$ cat config.mk
export PLATFORM = asap7
export DESIGN_NAME = mcu_spi_phy
export DESIGN_NICKNAME = d
export VERILOG_FILES = /design/src/rtl/mcu_spi_pkg.sv /design/src/rtl/sync_falling_edge.sv /design/src/rtl/mcu_spi_phy.sv
export SDC_FILE = /design/constraint.sdc
export NUM_CORES = 1
export LEC_CHECK = 0
export ABC_AREA = 1
export BUFFER_PORTS_ARGS = -buffer_cell BUFx4_ASAP7_75t_R
export CAP_MARGIN = 20
export CORE_ASPECT_RATIO = 1.4
export CORE_UTILIZATION = 55
export CORNER = BC
export CTS_CLUSTER_SIZE = 25
export DETAILED_ROUTE_END_ITERATION = 8
export MAX_ROUTING_LAYER = M5
export PLACE_DENSITY_LB_ADDON = 0.12
export SYNTH_ARGS = -nofsm -noshare
export SYNTH_HDL_FRONTEND = slang
export SYNTH_HIERARCHICAL = 1
export SYNTH_MINIMUM_KEEP_SIZE = 0
export SYNTH_SLANG_ARGS = --single-unit
$ cat constraint.sdc
# times in ps, capacitances in fF
create_clock -name SClk -period 200 [get_ports SClk]
set_input_delay 60 -clock SClk [delete_from_list [all_inputs] [get_ports SClk]]
set_output_delay 60 -clock SClk [all_outputs]
set_load 5 [all_outputs]
$ cat src/rtl/mcu_spi_pkg.sv
// Shared state type and framing constants for the cartridge MCU SPI physical layer.
`timescale 1ns/1ps
package mcu_spi_pkg;
  localparam int BYTE_CNT_W    = 8;
  localparam int BITS_PER_BYTE = 8;
  localparam int BIT_CNT_W     = $clog2(BITS_PER_BYTE);

  typedef enum logic [1:0] {
    st_Idle,
    st_Shift,
    st_Stretch,
    st_TimedOut
  } PhyState;
endpackage

$ cat src/rtl/sync_falling_edge.sv
// Synchroniser plus registered falling-edge detector; the pulse lands SYNC_STAGES+1 clocks after the fall.
// Resets to "line high" so release of reset never fabricates an edge; no backpressure.
`timescale 1ns/1ps
module sync_falling_edge #(
  parameter int SYNC_STAGES = 2
) (
  input  logic SClk,
  input  logic nReset,
  input  logic async_in,
  output logic fall_pulse
);
  logic [SYNC_STAGES-1:0] sync_q;
  logic                   hist_q;

  always_ff @(posedge SClk or negedge nReset) begin
    if (!nReset) begin
      sync_q     <= '1;
      hist_q     <= 1'b1;
      fall_pulse <= 1'b0;
    end else begin
      sync_q     <= {sync_q[SYNC_STAGES-2:0], async_in};
      hist_q     <= sync_q[SYNC_STAGES-1];
      fall_pulse <= hist_q & ~sync_q[SYNC_STAGES-1];
    end
  end
endmodule

$ cat src/rtl/mcu_spi_phy.sv
// SPI PHY: gated mode-0 clock, MCUReady edge pulse (SYNC_STAGES+1 clocks), byte count and sticky status; no backpressure.
// MCU_SPI_STRETCH_WATCHDOG_EN adds a stretch watchdog that sets Timeout and emits one synthetic ready pulse.
`timescale 1ns/1ps
module mcu_spi_phy
  import mcu_spi_pkg::*;
#(
  parameter int SYNC_STAGES    = 2,
  parameter int TIMEOUT_CYCLES = 65536,
  parameter int TIMEOUT_W      = 17
) (
  input  logic                  SClk,
  input  logic                  nReset,
  input  logic                  MCUReady,
  input  logic                  nMCUSel,
  input  logic                  SPIClkRunning,
  input  logic                  SPIClkStretch,
  input  logic                  ClearStatus,
  output logic                  SPIClk,
  output logic                  MCUReadyFallingEdge,
  output logic [BYTE_CNT_W-1:0] ByteCount,
  output logic                  FrameError,
  output logic                  Timeout
);
  localparam logic [BIT_CNT_W-1:0]  BIT_LAST = BIT_CNT_W'(BITS_PER_BYTE - 1);
  localparam logic [BYTE_CNT_W-1:0] BYTE_MAX = '1;
  localparam logic [TIMEOUT_W-1:0]  WD_LAST  = TIMEOUT_W'(TIMEOUT_CYCLES - 1);

  PhyState              state_q, state_d;
  logic                 shift, clk_en_q, real_edge, wd_expire;
  logic                 nsel_q, stretch_q, sel_fall, sel_rise, stretch_rise, frame_err_set;
  logic [BIT_CNT_W-1:0] bit_cnt_q;

  assign shift = SPIClkRunning & ~SPIClkStretch & ~nMCUSel;

  // Enable moves while SClk falls, so SPIClk is high only in the low half of SClk.
  always_ff @(negedge SClk or negedge nReset) begin
    if (!nReset) clk_en_q <= 1'b0;
    else         clk_en_q <= shift;
  end
  assign SPIClk = clk_en_q & ~SClk;

  sync_falling_edge #(.SYNC_STAGES(SYNC_STAGES)) u_rdy_sync (
    .SClk      (SClk),
    .nReset    (nReset),
    .async_in  (MCUReady),
    .fall_pulse(real_edge)
  );

  assign sel_fall      = nsel_q & ~nMCUSel;
  assign sel_rise      = ~nsel_q & nMCUSel;
  assign stretch_rise  = ~stretch_q & SPIClkStretch;
  assign frame_err_set = (sel_rise | stretch_rise) & (bit_cnt_q != '0);

  always_ff @(posedge SClk or negedge nReset) begin
    if (!nReset) begin
      nsel_q     <= 1'b1;
      stretch_q  <= 1'b0;
      bit_cnt_q  <= '0;
      ByteCount  <= '0;
      FrameError <= 1'b0;
      state_q    <= st_Idle;
    end else begin
      nsel_q    <= nMCUSel;
      stretch_q <= SPIClkStretch;
      state_q   <= state_d;
      if (sel_fall) begin
        bit_cnt_q <= '0;
        ByteCount <= '0;
      end else if (shift) begin
        bit_cnt_q <= bit_cnt_q + 1'b1;
        if (bit_cnt_q == BIT_LAST && ByteCount != BYTE_MAX) ByteCount <= ByteCount + 1'b1;
      end
      if (frame_err_set)    FrameError <= 1'b1;
      else if (ClearStatus) FrameError <= 1'b0;
    end
  end

  always_comb begin
    state_d = state_q;
    case (state_q)
      st_Idle:     if (!nMCUSel && SPIClkRunning) state_d = st_Shift;
      st_Shift:    if (SPIClkStretch) state_d = st_Stretch;
      st_Stretch:  if (!SPIClkStretch) state_d = st_Shift;
                   else if (wd_expire) state_d = st_TimedOut;
      st_TimedOut: if (!SPIClkStretch) state_d = st_Shift;
      default:     state_d = st_Idle;
    endcase
    if (nMCUSel) state_d = st_Idle;
  end

`ifdef MCU_SPI_STRETCH_WATCHDOG_EN
  logic [TIMEOUT_W-1:0] wd_cnt_q;
  logic                 synth_edge_q;

  // A real ack arriving in the expiry cycle suppresses the synthetic pulse.
  assign wd_expire = (state_q == st_Stretch) && SPIClkStretch && !nMCUSel &&
                     !real_edge && (wd_cnt_q == WD_LAST);

  always_ff @(posedge SClk or negedge nReset) begin
    if (!nReset) begin
      wd_cnt_q     <= '0;
      synth_edge_q <= 1'b0;
      Timeout      <= 1'b0;
    end else begin
      if (state_q == st_Stretch && state_d == st_Stretch && !real_edge)
        wd_cnt_q <= wd_cnt_q + 1'b1;
      else
        wd_cnt_q <= '0;
      synth_edge_q <= wd_expire;
      if (wd_expire)        Timeout <= 1'b1;
      else if (ClearStatus) Timeout <= 1'b0;
    end
  end

  assign MCUReadyFallingEdge = real_edge | synth_edge_q;
`else
  logic unused_wd_cfg;
  assign unused_wd_cfg       = ^WD_LAST;
  assign wd_expire           = 1'b0;
  assign Timeout             = 1'b0;
  assign MCUReadyFallingEdge = real_edge;
`endif
endmodule

$ cat asap7_excerpts/config.mk
# Excerpt of asap7/config.mk
# A value set with ?= is a default, which the design's own settings replace.
export DONT_USE_CELLS          = *x1p*_ASAP7* *xp*_ASAP7*
export DONT_USE_CELLS          += SDF* ICG*
export MIN_ROUTING_LAYER       ?= M2
export MIN_CLK_ROUTING_LAYER   ?= M4
export MAX_ROUTING_LAYER       ?= M7
$ cat asap7_excerpts/tech.lef
# Excerpt of asap7/lef/asap7_tech_1x_201209.lef
LAYER M2
  TYPE ROUTING ;
  DIRECTION HORIZONTAL ;
  WIDTH 0.018 ;
  PITCH 0.045 0.036 ;
END M2
LAYER M3
  TYPE ROUTING ;
  DIRECTION VERTICAL ;
  PITCH 0.036 ;
  WIDTH 0.018 ;
END M3
LAYER M4
  TYPE ROUTING ;
  DIRECTION HORIZONTAL ;
  PITCH 0.048 ;
  WIDTH 0.024 ;
END M4
LAYER M5
  TYPE ROUTING ;
  DIRECTION VERTICAL ;
  PITCH 0.048 ;
  WIDTH 0.024 ;
END M5
LAYER M6
  TYPE ROUTING ;
  DIRECTION HORIZONTAL ;
  PITCH 0.064 ;
  WIDTH 0.032 ;
END M6
LAYER M7
  TYPE ROUTING ;
  DIRECTION VERTICAL ;
  PITCH 0.064 ;
  WIDTH 0.032 ;
  TYPE ROUTING ;
  DIRECTION VERTICAL ;
END M7
# Excerpt of asap7/lef/asap7sc7p5t_28_R_1x_220121a.lef
SITE asap7sc7p5t
  CLASS CORE ;
  SIZE 0.054 BY 0.270 ;
END asap7sc7p5t
$ cat asap7_excerpts/setRC.tcl
# Excerpt of asap7/setRC.tcl
# kohm/um and fF/um, for estimates until the routed wires are extracted.
set_layer_rc -layer M2 -resistance 4.62311E-02 -capacitance 1.84542E-01
set_layer_rc -layer M3 -resistance 3.63251E-02 -capacitance 1.53955E-01
set_layer_rc -layer M4 -resistance 2.03083E-02 -capacitance 1.89434E-01
set_layer_rc -layer M5 -resistance 1.93005E-02 -capacitance 1.71593E-01
set_layer_rc -layer M6 -resistance 1.18619E-02 -capacitance 1.76146E-01
set_layer_rc -layer M7 -resistance 1.25311E-02 -capacitance 1.47030E-01
set_wire_rc -signal -resistance 3.23151E-02 -capacitance 1.73323E-01
set_wire_rc -clock -resistance 5.13971E-02 -capacitance 1.44549E-01
$ cat asap7_excerpts/cells.lib
/* An excerpt, not the whole library; the values are those that the flow read. Cells: for some kinds
   of gate, the type with the most total area after synthesis of run 1. The tables are samples, cut
   to their first index points. All files have the units and conditions of the first. Other cells,
   attributes and tables are omitted. */
/* asap7/lib/NLDM/asap7sc7p5t_INVBUF_RVT_FF_nldm_220122.lib.gz */
library (asap7sc7p5t_INVBUF_RVT_FF_nldm_211120) {
  delay_model : table_lookup;
  capacitive_load_unit (1,ff);
  leakage_power_unit : "1pW";
  time_unit : "1ps";
  voltage_unit : "1V";
  nom_temperature : 0;
  nom_voltage : 0.77;
  operating_conditions (PVT_0P77V_0C) {
    process : 1;
    temperature : 0;
    voltage : 0.77;
  }
  cell (INVx1_ASAP7_75t_R) {
    area : 0.04374;
    leakage_power () {
      value : 32.6162;
    }
    pin (Y) {
      direction : output;
      function : "!A";
    }
    pin (A) {
      direction : input;
      capacitance : 0.683716;
      rise_capacitance : 0.683678;
      fall_capacitance : 0.683716;
    }
  }
}
/* asap7/lib/NLDM/asap7sc7p5t_OA_RVT_FF_nldm_211120.lib.gz */
library (asap7sc7p5t_OA_RVT_FF_nldm_211120) {
  cell (OAI21x1_ASAP7_75t_R) {
    area : 0.11664;
    leakage_power () {
      value : 91.5746;
    }
    pin (Y) {
      direction : output;
      function : "(!A1 * !A2) + (!B)";
    }
    pin (A1) {
      direction : input;
      capacitance : 1.23921;
      rise_capacitance : 1.23921;
      fall_capacitance : 1.22492;
    }
    pin (A2) {
      direction : input;
      capacitance : 1.07892;
      rise_capacitance : 1.07761;
      fall_capacitance : 1.07892;
    }
    pin (B) {
      direction : input;
      capacitance : 1.37889;
      rise_capacitance : 1.37827;
      fall_capacitance : 1.37889;
    }
  }
}
/* asap7/lib/NLDM/asap7sc7p5t_SIMPLE_RVT_FF_nldm_211120.lib.gz */
library (asap7sc7p5t_SIMPLE_RVT_FF_nldm_250407) {
  cell (NAND2x1_ASAP7_75t_R) {
    area : 0.08748;
    cell_leakage_power : 73.0228;
    leakage_power () {
      value : 73.0228;
    }
    pin (Y) {
      direction : output;
      function : "(!A) + (!B)";
    }
    pin (A) {
      direction : input;
      capacitance : 1.07898;
      rise_capacitance : 1.07898;
      fall_capacitance : 1.04531;
    }
    pin (B) {
      direction : input;
      capacitance : 1.08055;
      rise_capacitance : 1.07894;
      fall_capacitance : 1.08055;
    }
  }
  cell (NOR2x1_ASAP7_75t_R) {
    area : 0.08748;
    cell_leakage_power : 45.8729;
    leakage_power () {
      value : 45.8729;
    }
    pin (Y) {
      direction : output;
      function : "(!A * !B)";
    }
    pin (A) {
      direction : input;
      capacitance : 1.08944;
      rise_capacitance : 1.05275;
      fall_capacitance : 1.08944;
    }
    pin (B) {
      direction : input;
      capacitance : 1.10419;
      rise_capacitance : 1.10419;
      fall_capacitance : 1.10223;
    }
  }
}
/* asap7/lib/NLDM/asap7sc7p5t_SEQ_RVT_FF_nldm_220123.lib */
library (asap7sc7p5t_SEQ_RVT_FF_nldm_220123) {
  power_lut_template (passive_power_template_7x1) {
    variable_1 : input_transition_time;
  }
  cell (DFFASRHQNx1_ASAP7_75t_R) {
    area : 0.37908;
    leakage_power () {
      value : 190.671;
    }
    pin (QN) {
      direction : output;
      function : "IQN";
    }
    pin (CLK) {
      direction : input;
      capacitance : 0.503152;
      rise_capacitance : 0.503152;
      fall_capacitance : 0.502958;
      internal_power () {
        when : "(!D * !RESETN * !SETN * !QN)";
        rise_power (passive_power_template_7x1) {
          index_1 ("5, 10, 20");
          values ( \
            "0.3345, 0.32966, 0.324972" \
          );
        }
      }
    }
    pin (D) {
      direction : input;
      capacitance : 0.623429;
      rise_capacitance : 0.623429;
      fall_capacitance : 0.620511;
    }
    pin (RESETN) {
      direction : input;
      capacitance : 0.802909;
      rise_capacitance : 0.802909;
      fall_capacitance : 0.800303;
    }
    pin (SETN) {
      direction : input;
      capacitance : 1.16446;
      rise_capacitance : 1.16211;
      fall_capacitance : 1.16446;
    }
    ff (IQN,IQNN) {
      clear : "!SETN";
      clocked_on : "CLK";
      next_state : "!D";
      preset : "!RESETN";
    }
  }
}
# Cells and area after synthesis of run 1, for the excerpt's cell types
# synth_cell_usage
lib_cell,n,total_area_um2
DFFASRHQNx1,19,7.203
OAI21x1,18,2.100
INVx1,19,0.831
NOR2x1,7,0.612
NAND2x1,6,0.525
types not in the excerpt (19),34,3.849
all cells,103,15.119

==> flow_metrics.env, run 1 <==
export IMPL_cp_start_kind="register"
export IMPL_die_y_um=8.20
export IMPL_grt_max_degree=19
export IMPL_holdCritPathClass="in2reg"
export IMPL_holdPathEnd="u_rdy_sync/sync_q[0]"
export IMPL_start_util_pct=58.2
export IMPL_place_ws_ps=-29.4
export IMPL_synth_top_cell_area_share_pct=47.6
export IMPL_postRouteWirelength_um=248
export IMPL_avgSynthCellArea_um2=0.147
export IMPL_design_area_um2=20.8
export IMPL_critPathSlowestCell="DFFASRHQNx1"
export IMPL_violations="negative setup slack"
export IMPL_synth_seq_cells=19
export IMPL_power_density_nw_per_um2=17100
export IMPL_clk_latency_ps=46
export IMPL_r2r_setup_slack_ps=13
export IMPL_synth_commonest_cells="DFFASRHQNx1, INVx1, OAI21x1"
export IMPL_num_io_pins=19
export IMPL_drc_errors=0
export IMPL_yosysTopAreaCell="DFFASRHQNx1"
export IMPL_finalSetupViolCount=2
export IMPL_endpoint_kind="output port"
export IMPL_synth_xor_area_share_pct=1.06
export IMPL_drt_m2_wl_um=76
export IMPL_dp_cells=188
export IMPL_slew_violations=0
export IMPL_place_congestion=0.562
export IMPL_core_area_um2=26.0
export IMPL_arrival_ps=222
export IMPL_firstDrtPassIters=3
export IMPL_path_class="reg2out"
export IMPL_leakage_nw=10.4
export IMPL_synthTopCellsByArea="DFFASRHQNx1, OAI21x1, INVx1"
export IMPL_crit_required_ps=140
export IMPL_clock_skew_final_ps=2.43
export IMPL_worstMarginPinSlew_ps=60.0
export IMPL_dp_final_hpwl_um=197
export IMPL_grt_ovfl_total=0
export IMPL_status="finished, violations left"
export IMPL_synth_area_um2=15.1
export IMPL_yosys_most_used_dff="DFFASRHQNx1"
export IMPL_vias=1026
export IMPL_reg2reg_from="ByteCount[1]"
export IMPL_dpl_cell_area_um2=19.6
export IMPL_slowest_delay_ps=40
export IMPL_fin_cells=202
export IMPL_wl_m3_um=139
export IMPL_dieArea_um2=52.8
export IMPL_synth_seq_area_share_pct=47.6
export IMPL_drt_initial_drc_count=21
export IMPL_p_total_uw=356
export IMPL_nets=166
export IMPL_hold_start="MCUReady"
export IMPL_synth_simple_area_share_pct=21.6
export IMPL_synth_comb_area_leader="compound AO/OA/AOI/OAI gates"
export IMPL_worstHoldPathCells=1
export IMPL_maxCapViolations=0
export IMPL_crit_fanout=1
export IMPL_synth_cells=103
export IMPL_fin_ws_ps=-82.4
export IMPL_viasPerCell=5.08
export IMPL_m4_length_um=20
export IMPL_synth_adder_area_share_pct=0
export IMPL_tns_ps=-82.4
export IMPL_port_buffer_count=17
export IMPL_n_antenna_cell=0
export IMPL_rsz0062_at_grt="yes"
export IMPL_die_width_um=6.43
export IMPL_synth_compound_area_share_pct=21.8
export IMPL_synth_warnings=33
export IMPL_drive_above_1_share_pct=34.2
export IMPL_ant_nets=0
export IMPL_whs_ps=15.1
export IMPL_finish_utilization_pct=80.2
export IMPL_ir_drop_mv=7.60
export IMPL_max_slew_margin_pct=81.2
export IMPL_ff_latch_area_um2=7.20
export IMPL_hold_viol=0
export IMPL_grt_usage_pct=8.18
export IMPL_multi_input_area_um2=6.72
export IMPL_first_global_vias=1039
export IMPL_fillers=129
export IMPL_routedWlPerCell_um=1.23
export IMPL_rows=22
export IMPL_path_cells="NOR2x1 > BUFx6f"
export IMPL_area_delta_synth_final_pct=37.8
export IMPL_grt_pass1_wl_um=429
export IMPL_hold_buffers=0
export IMPL_r2r_end="ByteCount[6]"
export IMPL_synthArstFlopShare_pct=100
export IMPL_cts_tree="done"
export IMPL_clkSlewWorstSetupHoldPaths_ps=25
export IMPL_ys_types=24
export IMPL_r2r_cells=8
[report_power, final]
group	leakage (nW)	internal [mW]	switching (mW)
Combinational	7.73	0.0524	0.0676
Clock	0.579	0.0554	0.0563
Sequential	2.06	0.114	0.00951
Total	10.4	0.222	0.133
[critical path, delay by kind of cell, from the launching register on]
family / cells / cell delay (ps)
buffers and inverters: 1 / 15
flip-flops: 1 / 40
AND/OR/NAND/NOR: 1 / 11
[final cells by class]
type	count	share of cell area, %
sequential	19	34.6
multi-input combinational	59	32.3
timing repair buffer	32	14.8
tap	44	6.16
inverter	20	4.62
tie	20	4.20
clock buffer	7	3.15
clock inverter	1	0.210
[routing by layer]
layer  GRT usage, %  part of all wire (%)  vias to the layer above
M4             2.21                   8.1                       16
M5             2.95                   4.4                        0
M7                -                     0                        -
M1                -                     -                      411
M6                -                     0                        0
M3             14.4                    56                       58
M2             10.7                    31                      541
[sequential cells by signal, summed over array words and instances, names as in the netlist]
name,count
u_rdy_sync/hist_q,1
clk_en_q,1
FrameError,1
stretch_q,1
nsel_q,1
bit_cnt_q,3
u_rdy_sync/sync_q,2
u_rdy_sync/fall_pulse,1
ByteCount,8
[kinds of logic after synthesis]
| logic type | Yosys count |
|---|---|
| AOI/OAI and AO/OA | 29 |
| and+or+nand+nor | 29 |
| buffers and inverters | 22 |
| DFF | 19 |
| other | 3 |
| xor gates and xnor gates | 1 |
[repair_timing]
| action | in CTS | in global routing |
|---|---|---|
| endpoints found under the setup margin | 9 | 4 |
| pin swaps | 1 | 0 |
| gates resized for setup | 2 | 1 |
| setup buffers | 7 | 1 |
[worst max-delay path by stage]
| stage | from | endpoint | slack [ps] | cells after the start |
|---|---|---|---|---|
| final | clk_en_q | SPIClk | -82 | 2 |
| after global routing | clk_en_q | SPIClk | -85 | 2 |
| after CTS | clk_en_q | SPIClk | -82 | 2 |
| after detailed placement | clk_en_q | SPIClk | -29 | 2 |
| after global placement | clk_en_q | SPIClk | -29 | 2 |
| after floorplan | clk_en_q | SPIClk | -18 | 1 |
[cell usage in the layout, fill, tap and decap left out, drive strengths merged]
| cell | instances |
|---|---|
| TIEHI | 19 |
| AO21 | 4 |
| XOR2 | 1 |
| NAND2 | 8 |
| BUF | 39 |
| OAI22 | 1 |
| INV | 21 |
| OA21 | 2 |
| TIELO | 1 |
| AND3 | 2 |
| AOI21 | 3 |
| AND2 | 4 |
| OR3 | 1 |
| DFFASRHQN | 19 |
| NOR2 | 9 |
| AOI22 | 1 |
| NOR3 | 4 |
| OAI21 | 18 |
| NAND3 | 1 |
Power figures use the tool's default switching activity.
==> run 2: changes to the inputs <==
--- a/config.mk
+++ b/config.mk
@@ -5,7 +5,6 @@
 export SDC_FILE = /design/constraint.sdc
 export NUM_CORES = 1
 export LEC_CHECK = 0
-export ABC_AREA = 1
 export BUFFER_PORTS_ARGS = -buffer_cell BUFx4_ASAP7_75t_R
 export CAP_MARGIN = 20
 export CORE_ASPECT_RATIO = 1.4
==> flow_metrics.env, run 2 <==
export IMPL_status="finished, violations left"
export IMPL_violations="negative setup slack"
export IMPL_largest_register_ffs=8
export IMPL_r2r_end="ByteCount[6]"
export IMPL_finish_utilization_pct=80.3
export IMPL_cts_tree="done"
export IMPL_maxCapViolations=0
export IMPL_area_delta_synth_final_pct=37.7
export IMPL_cp_start_kind="register"
export IMPL_synth_adder_area_share_pct=0
export IMPL_dieArea_um2=49.7
export IMPL_synth_warnings=33
export IMPL_synthTopCellsByArea="DFFASRHQNx1, INVx1, AND3x1"
export IMPL_yosys_most_used_dff="DFFASRHQNx1"
export IMPL_r2r_cells=5
export IMPL_nets=154
export IMPL_synth_compound_area_share_pct=11.4
export IMPL_hold_start="MCUReady"
export IMPL_synth_area_um2=13.9
export IMPL_num_io_pins=19
export IMPL_most_common_layout_cells="DFFASRHQNx1, TIEHIx1, INVx1"
export IMPL_firstDrtPassIters=2
export IMPL_die_y_um=7.95
export IMPL_max_slew_margin_pct=85.5
export IMPL_synth_top_cell_area_share_pct=51.7
export IMPL_worstMarginPinSlew_ps=46.4
export IMPL_clkPwrFrac_pct=45.0
export IMPL_port_buffer_count=17
export IMPL_intPower_uw=181
export IMPL_synth_comb_area_leader="simple AND/OR/NAND/NOR gates"
export IMPL_postRouteWirelength_um=267
export IMPL_leakage_nw=9.68
export IMPL_viasPerCell=5.71
export IMPL_clock_skew_final_ps=2.97
export IMPL_first_global_vias=1071
export IMPL_seq_power_share_pct=39.6
export IMPL_grt_pass1_wl_um=456
export IMPL_drt_initial_drc_count=7
export IMPL_synth_xor_area_share_pct=2.30
export IMPL_p_total_uw=268
export IMPL_synth_seq_cells=19
export IMPL_synth_seq_area_share_pct=51.7
export IMPL_drc_errors=0
export IMPL_p_comb_share_pct=15.5
export IMPL_reg_top3="ByteCount x8, bit_cnt_q x3, u_rdy_sync/sync_q x2"
export IMPL_critPathSlowestCell="DFFASRHQNx1"
export IMPL_reg2reg_from="ByteCount[0]"
export IMPL_rsz0062_at_grt="yes"
export IMPL_swShare_pct=32.6
export IMPL_ant_nets=0
export IMPL_crit_fanout=1
export IMPL_fin_ws_ps=-82.7
export IMPL_finalSetupViolCount=2
export IMPL_r2r_setup_slack_ps=14
export IMPL_holdCritPathClass="in2reg"
export IMPL_power_density_nw_per_um2=14000
export IMPL_place_congestion=0.572
export IMPL_synth_cells=96
export IMPL_top_register="ByteCount"
export IMPL_routedWlPerCell_um=1.42
export IMPL_path_cells="NOR2x1 > BUFx6f"
export IMPL_endpoint_kind="output port"
export IMPL_crit_required_ps=140
export IMPL_drive_above_1_share_pct=37.7
export IMPL_synth_commonest_cells="DFFASRHQNx1, INVx1, AND3x1, NOR2x1, OR3x1"
export IMPL_worstHoldPathCells=1
export IMPL_clk_latency_ps=46
export IMPL_dp_final_hpwl_um=196
export IMPL_vias=1074
export IMPL_slew_violations=0
export IMPL_grt_usage_pct=9.93
export IMPL_holdPathEnd="u_rdy_sync/sync_q[0]"
export IMPL_ys_types=25
export IMPL_synthArstFlopShare_pct=100
export IMPL_yosysTopAreaCell="DFFASRHQNx1"
export IMPL_crit_family="flip-flops"
export IMPL_grt_max_degree=19
export IMPL_hold_viol=0
export IMPL_clkSlewWorstSetupHoldPaths_ps=25
export IMPL_die_width_um=6.25
export IMPL_grt_ovfl_total=0
export IMPL_rows=21
export IMPL_p_sw_uw=87.2
export IMPL_core_area_um2=23.9
export IMPL_slowest_delay_ps=40
export IMPL_synth_simple_area_share_pct=24.9
export IMPL_place_ws_ps=-28.8
export IMPL_avgSynthCellArea_um2=0.145
export IMPL_start_util_pct=58.3
export IMPL_ir_drop_mv=6.07
export IMPL_path_buf_inv=1
export IMPL_arrival_ps=223
export IMPL_path_class="reg2out"
export IMPL_n_antenna_cell=0
-- run 2: cell types whose count changed after synthesis, sizes merged, moves of 3 or more --
cell	previous run	this run
OAI21	18	1
OA211	0	4
AO21	4	0
OR5	0	4
NAND2	8	0
AOI21	3	0
NOR3	4	0
OR3	1	5
AND4	0	3
BUF	1	4
AND3	2	6
OR4	0	3
-- run 2: worst max path at each step --
| stage | cells past startpoint | to | slack [ps] | startpoint |
|---|---|---|---|---|
| after floorplan | 1 | SPIClk | -18 | clk_en_q |
| after global placement | 2 | SPIClk | -29 | clk_en_q |
| after detailed placement | 2 | SPIClk | -29 | clk_en_q |
| after CTS | 2 | SPIClk | -83 | clk_en_q |
| after global routing | 2 | SPIClk | -87 | clk_en_q |
| final | 2 | SPIClk | -83 | clk_en_q |
-- run 2: power by group through the flow --
stage | logic, mW | registers (mW) | clock network [mW]
floorplan | 0.0256 | 0.108 | 0.00526
global placement | 0.0408 | 0.109 | 0.00722
detailed placement | 0.0411 | 0.109 | 0.00722
CTS | 0.0414 | 0.106 | 0.121
global route | 0.0433 | 0.106 | 0.126
finish | 0.0414 | 0.106 | 0.120
-- run 2: per-layer routing --
layer	wire length (um)	GRT usage, %	share of wire, %	vias to the layer above
M1	-	-	-	406
M2	82	14.6	31	569
M3	142	15.5	53	76
M4	23	2.45	8.6	23
M5	19	4.82	7.1	0
M6	0	-	0	0
M7	0	-	0	-
-- run 2: through the flow --
stage	setup TNS, ps	instance area (um2)	hold WS [ps]	std cells
CTS	-83.0	18.9	14.4	185
global route	-86.8	19.2	13.0	188
detailed placement	-85.6	17.9	31.5	174
global placement	-79.1	17.9	31.1	174
finish	-82.7	19.2	14.7	188
floorplan	-26.8	14.7	30.8	113
-- run 2: repair_timing --
action	4_1_cts	5_1_grt
gates resized for setup	3	0
hold buffers	0	0
pin swaps	1	0
setup endpoints to repair	6	4
cloned	0	0
setup buffers	4	3
-- run 2: layout make-up --
type | count | area, um2
multi-input combinational | 50 | 5.38
sequential | 19 | 7.20
timing repair buffer | 29 | 2.77
clock buffer | 8 | 0.729
clock inverter | 1 | 0.0437
tie | 20 | 0.875
inverter | 19 | 0.948
tap | 42 | 1.22
fill | 119 | 4.71
-- run 2: cell families after synthesis --
family / after synthesis
other: 3
AND/OR/NAND/NOR: 36
AO/OA/AOI/OAI: 12
flip-flops: 19
XOR/XNOR: 2
buffers and inverters: 24
==> run 3: changes to the inputs <==
==> constraint.sdc (replaced) <==
# times in ps, capacitances in fF
create_clock -name SClk -period 315 [get_ports SClk]
set_input_delay 94.5 -clock SClk [delete_from_list [all_inputs] [get_ports SClk]]
set_output_delay 94.5 -clock SClk [all_outputs]
set_load 5 [all_outputs]
==> flow_metrics.env, run 3 (same netlist as run 2, synthesis figures left out) <==
export IMPL_drc_errors=0
export IMPL_leakage_nw=8.34
export IMPL_grt_usage_pct=9.37
export IMPL_dp_final_hpwl_um=205
export IMPL_clkSlewWorstSetupHoldPaths_ps=26
export IMPL_crit_fanout=1
export IMPL_largest_register_ffs=8
export IMPL_slew_violations=0
export IMPL_max_slew_margin_pct=82.5
export IMPL_worstMarginPinSlew_ps=55.9
export IMPL_cp_start_kind="register"
export IMPL_top_register="ByteCount"
export IMPL_endpoint_kind="output port"
export IMPL_firstDrtPassIters=2
export IMPL_die_y_um=7.95
export IMPL_hold_viol=0
export IMPL_first_global_vias=1017
export IMPL_power_density_nw_per_um2=9270
export IMPL_finish_utilization_pct=76.7
export IMPL_drive_above_1_share_pct=32.1
export IMPL_holdCritPathClass="reg2reg"
export IMPL_die_width_um=6.25
export IMPL_drt_initial_drc_count=19
export IMPL_p_total_uw=170
export IMPL_postRouteWirelength_um=253
export IMPL_start_util_pct=58.3
export IMPL_clk_latency_ps=46
export IMPL_core_area_um2=23.9
export IMPL_rows=21
export IMPL_n_antenna_cell=0
export IMPL_viasPerCell=5.63
export IMPL_finalSetupViolCount=2
export IMPL_num_io_pins=19
export IMPL_cts_tree="done"
export IMPL_arrival_ps=280
export IMPL_clock_skew_final_ps=3.12
export IMPL_dieArea_um2=49.7
export IMPL_status="finished, violations left"
export IMPL_routedWlPerCell_um=1.41
export IMPL_reg_top3="ByteCount x8, bit_cnt_q x3, u_rdy_sync/sync_q x2"
export IMPL_hold_buffers=0
export IMPL_vias=1007
export IMPL_crit_required_ps=221
export IMPL_area_delta_synth_final_pct=31.5
export IMPL_place_congestion=0.576
export IMPL_port_buffer_count=17
export IMPL_grt_pass1_wl_um=428
export IMPL_fin_ws_ps=-59.8
export IMPL_grt_ovfl_total=0
export IMPL_most_common_layout_cells="DFFASRHQNx1, TIEHIx1, INVx1"
export IMPL_violations="negative setup slack"
export IMPL_grt_max_degree=19
export IMPL_rsz0062_at_grt="yes"
export IMPL_ir_drop_mv=4.96
export IMPL_nets=145
export IMPL_ant_nets=0
export IMPL_path_class="reg2out"
export IMPL_maxCapViolations=0
run 3: cell count changes in the layout (fill, tap and decap cells not counted), sizes merged:
cell  before  now
BUF       37   28
run 3: worst paths after layout:
| kind | start | end | slack [ps] | depth (start not counted) |
|---|---|---|---|---|
| worst max register to register | bit_cnt_q[0] | ByteCount[3] | 140 | 4 |
| worst min register to register | u_rdy_sync/sync_q[0] | u_rdy_sync/sync_q[1] | 32 | 1 |
| max in group asynchronous | nReset | clk_en_q | 108 | 1 |
| min in group asynchronous | nReset | bit_cnt_q[2] | 64 | 2 |
| worst min-delay path | u_rdy_sync/sync_q[0] | u_rdy_sync/sync_q[1] | 32 | 1 |
| worst max-delay path | clk_en_q | SPIClk | -60 | 2 |
run 3: layer usage:
layer | wire, um | vias to the layer above | global-route usage (%)
M3 | 137 | 53 | 15.2
M7 | 0 | - | -
M6 | 0 | 0 | -
M2 | 83 | 546 | 13.4
M5 | 16 | 0 | 4.19
M4 | 16 | 20 | 2.36
M1 | - | 388 | -
run 3: per-stage QoR:
stage / setup slack, ps / std cells / hold WS, ps / TNS, ps / instance area [um2]
floorplan: 5.04 / 113 / 30.8 / 0 / 14.7
global placement: -3.99 / 172 / 30.9 / -7.69 / 17.7
detailed placement: -5.61 / 172 / 33.4 / -10.4 / 17.7
CTS: -60.4 / 179 / 33.5 / -60.4 / 18.3
global route: -63.3 / 179 / 33.7 / -63.3 / 18.3
finish: -59.8 / 179 / 32.4 / -59.8 / 18.3
run 3: critical path: stages (launching register included):
cell,delay [ps]
DFFASRHQNx1,40
NOR2x1,12
BUFx6f,15
run 3: layout make-up:
type,count,area (um2)
Timing Repair Buffer,20,1.98
Clock buffer,8,0.729
Tie cell,20,0.875
Sequential cell,19,7.20
Clock inverter,1,0.0437
Fill cell,120,5.57
Multi-Input combinational cell,50,5.38
Inverter,19,0.875
Tap cell,42,1.22
run 3: repair_timing:
item,4_1_cts,5_1_grt
setup buffers,0,0
resized for setup,2,0
cloned,0,0
hold endpoints to repair,0,0
setup endpoints to repair,2,2
run 3: where the power goes:
| group | switching, mW | total (mW) | leakage, nW | internal [mW] |
|---|---|---|---|---|
| Clock | 0.0374 | 0.0767 | 0.623 | 0.0393 |
| Combinational | 0.0140 | 0.0256 | 5.69 | 0.0117 |
| Sequential | 0.00399 | 0.0674 | 2.03 | 0.0634 |
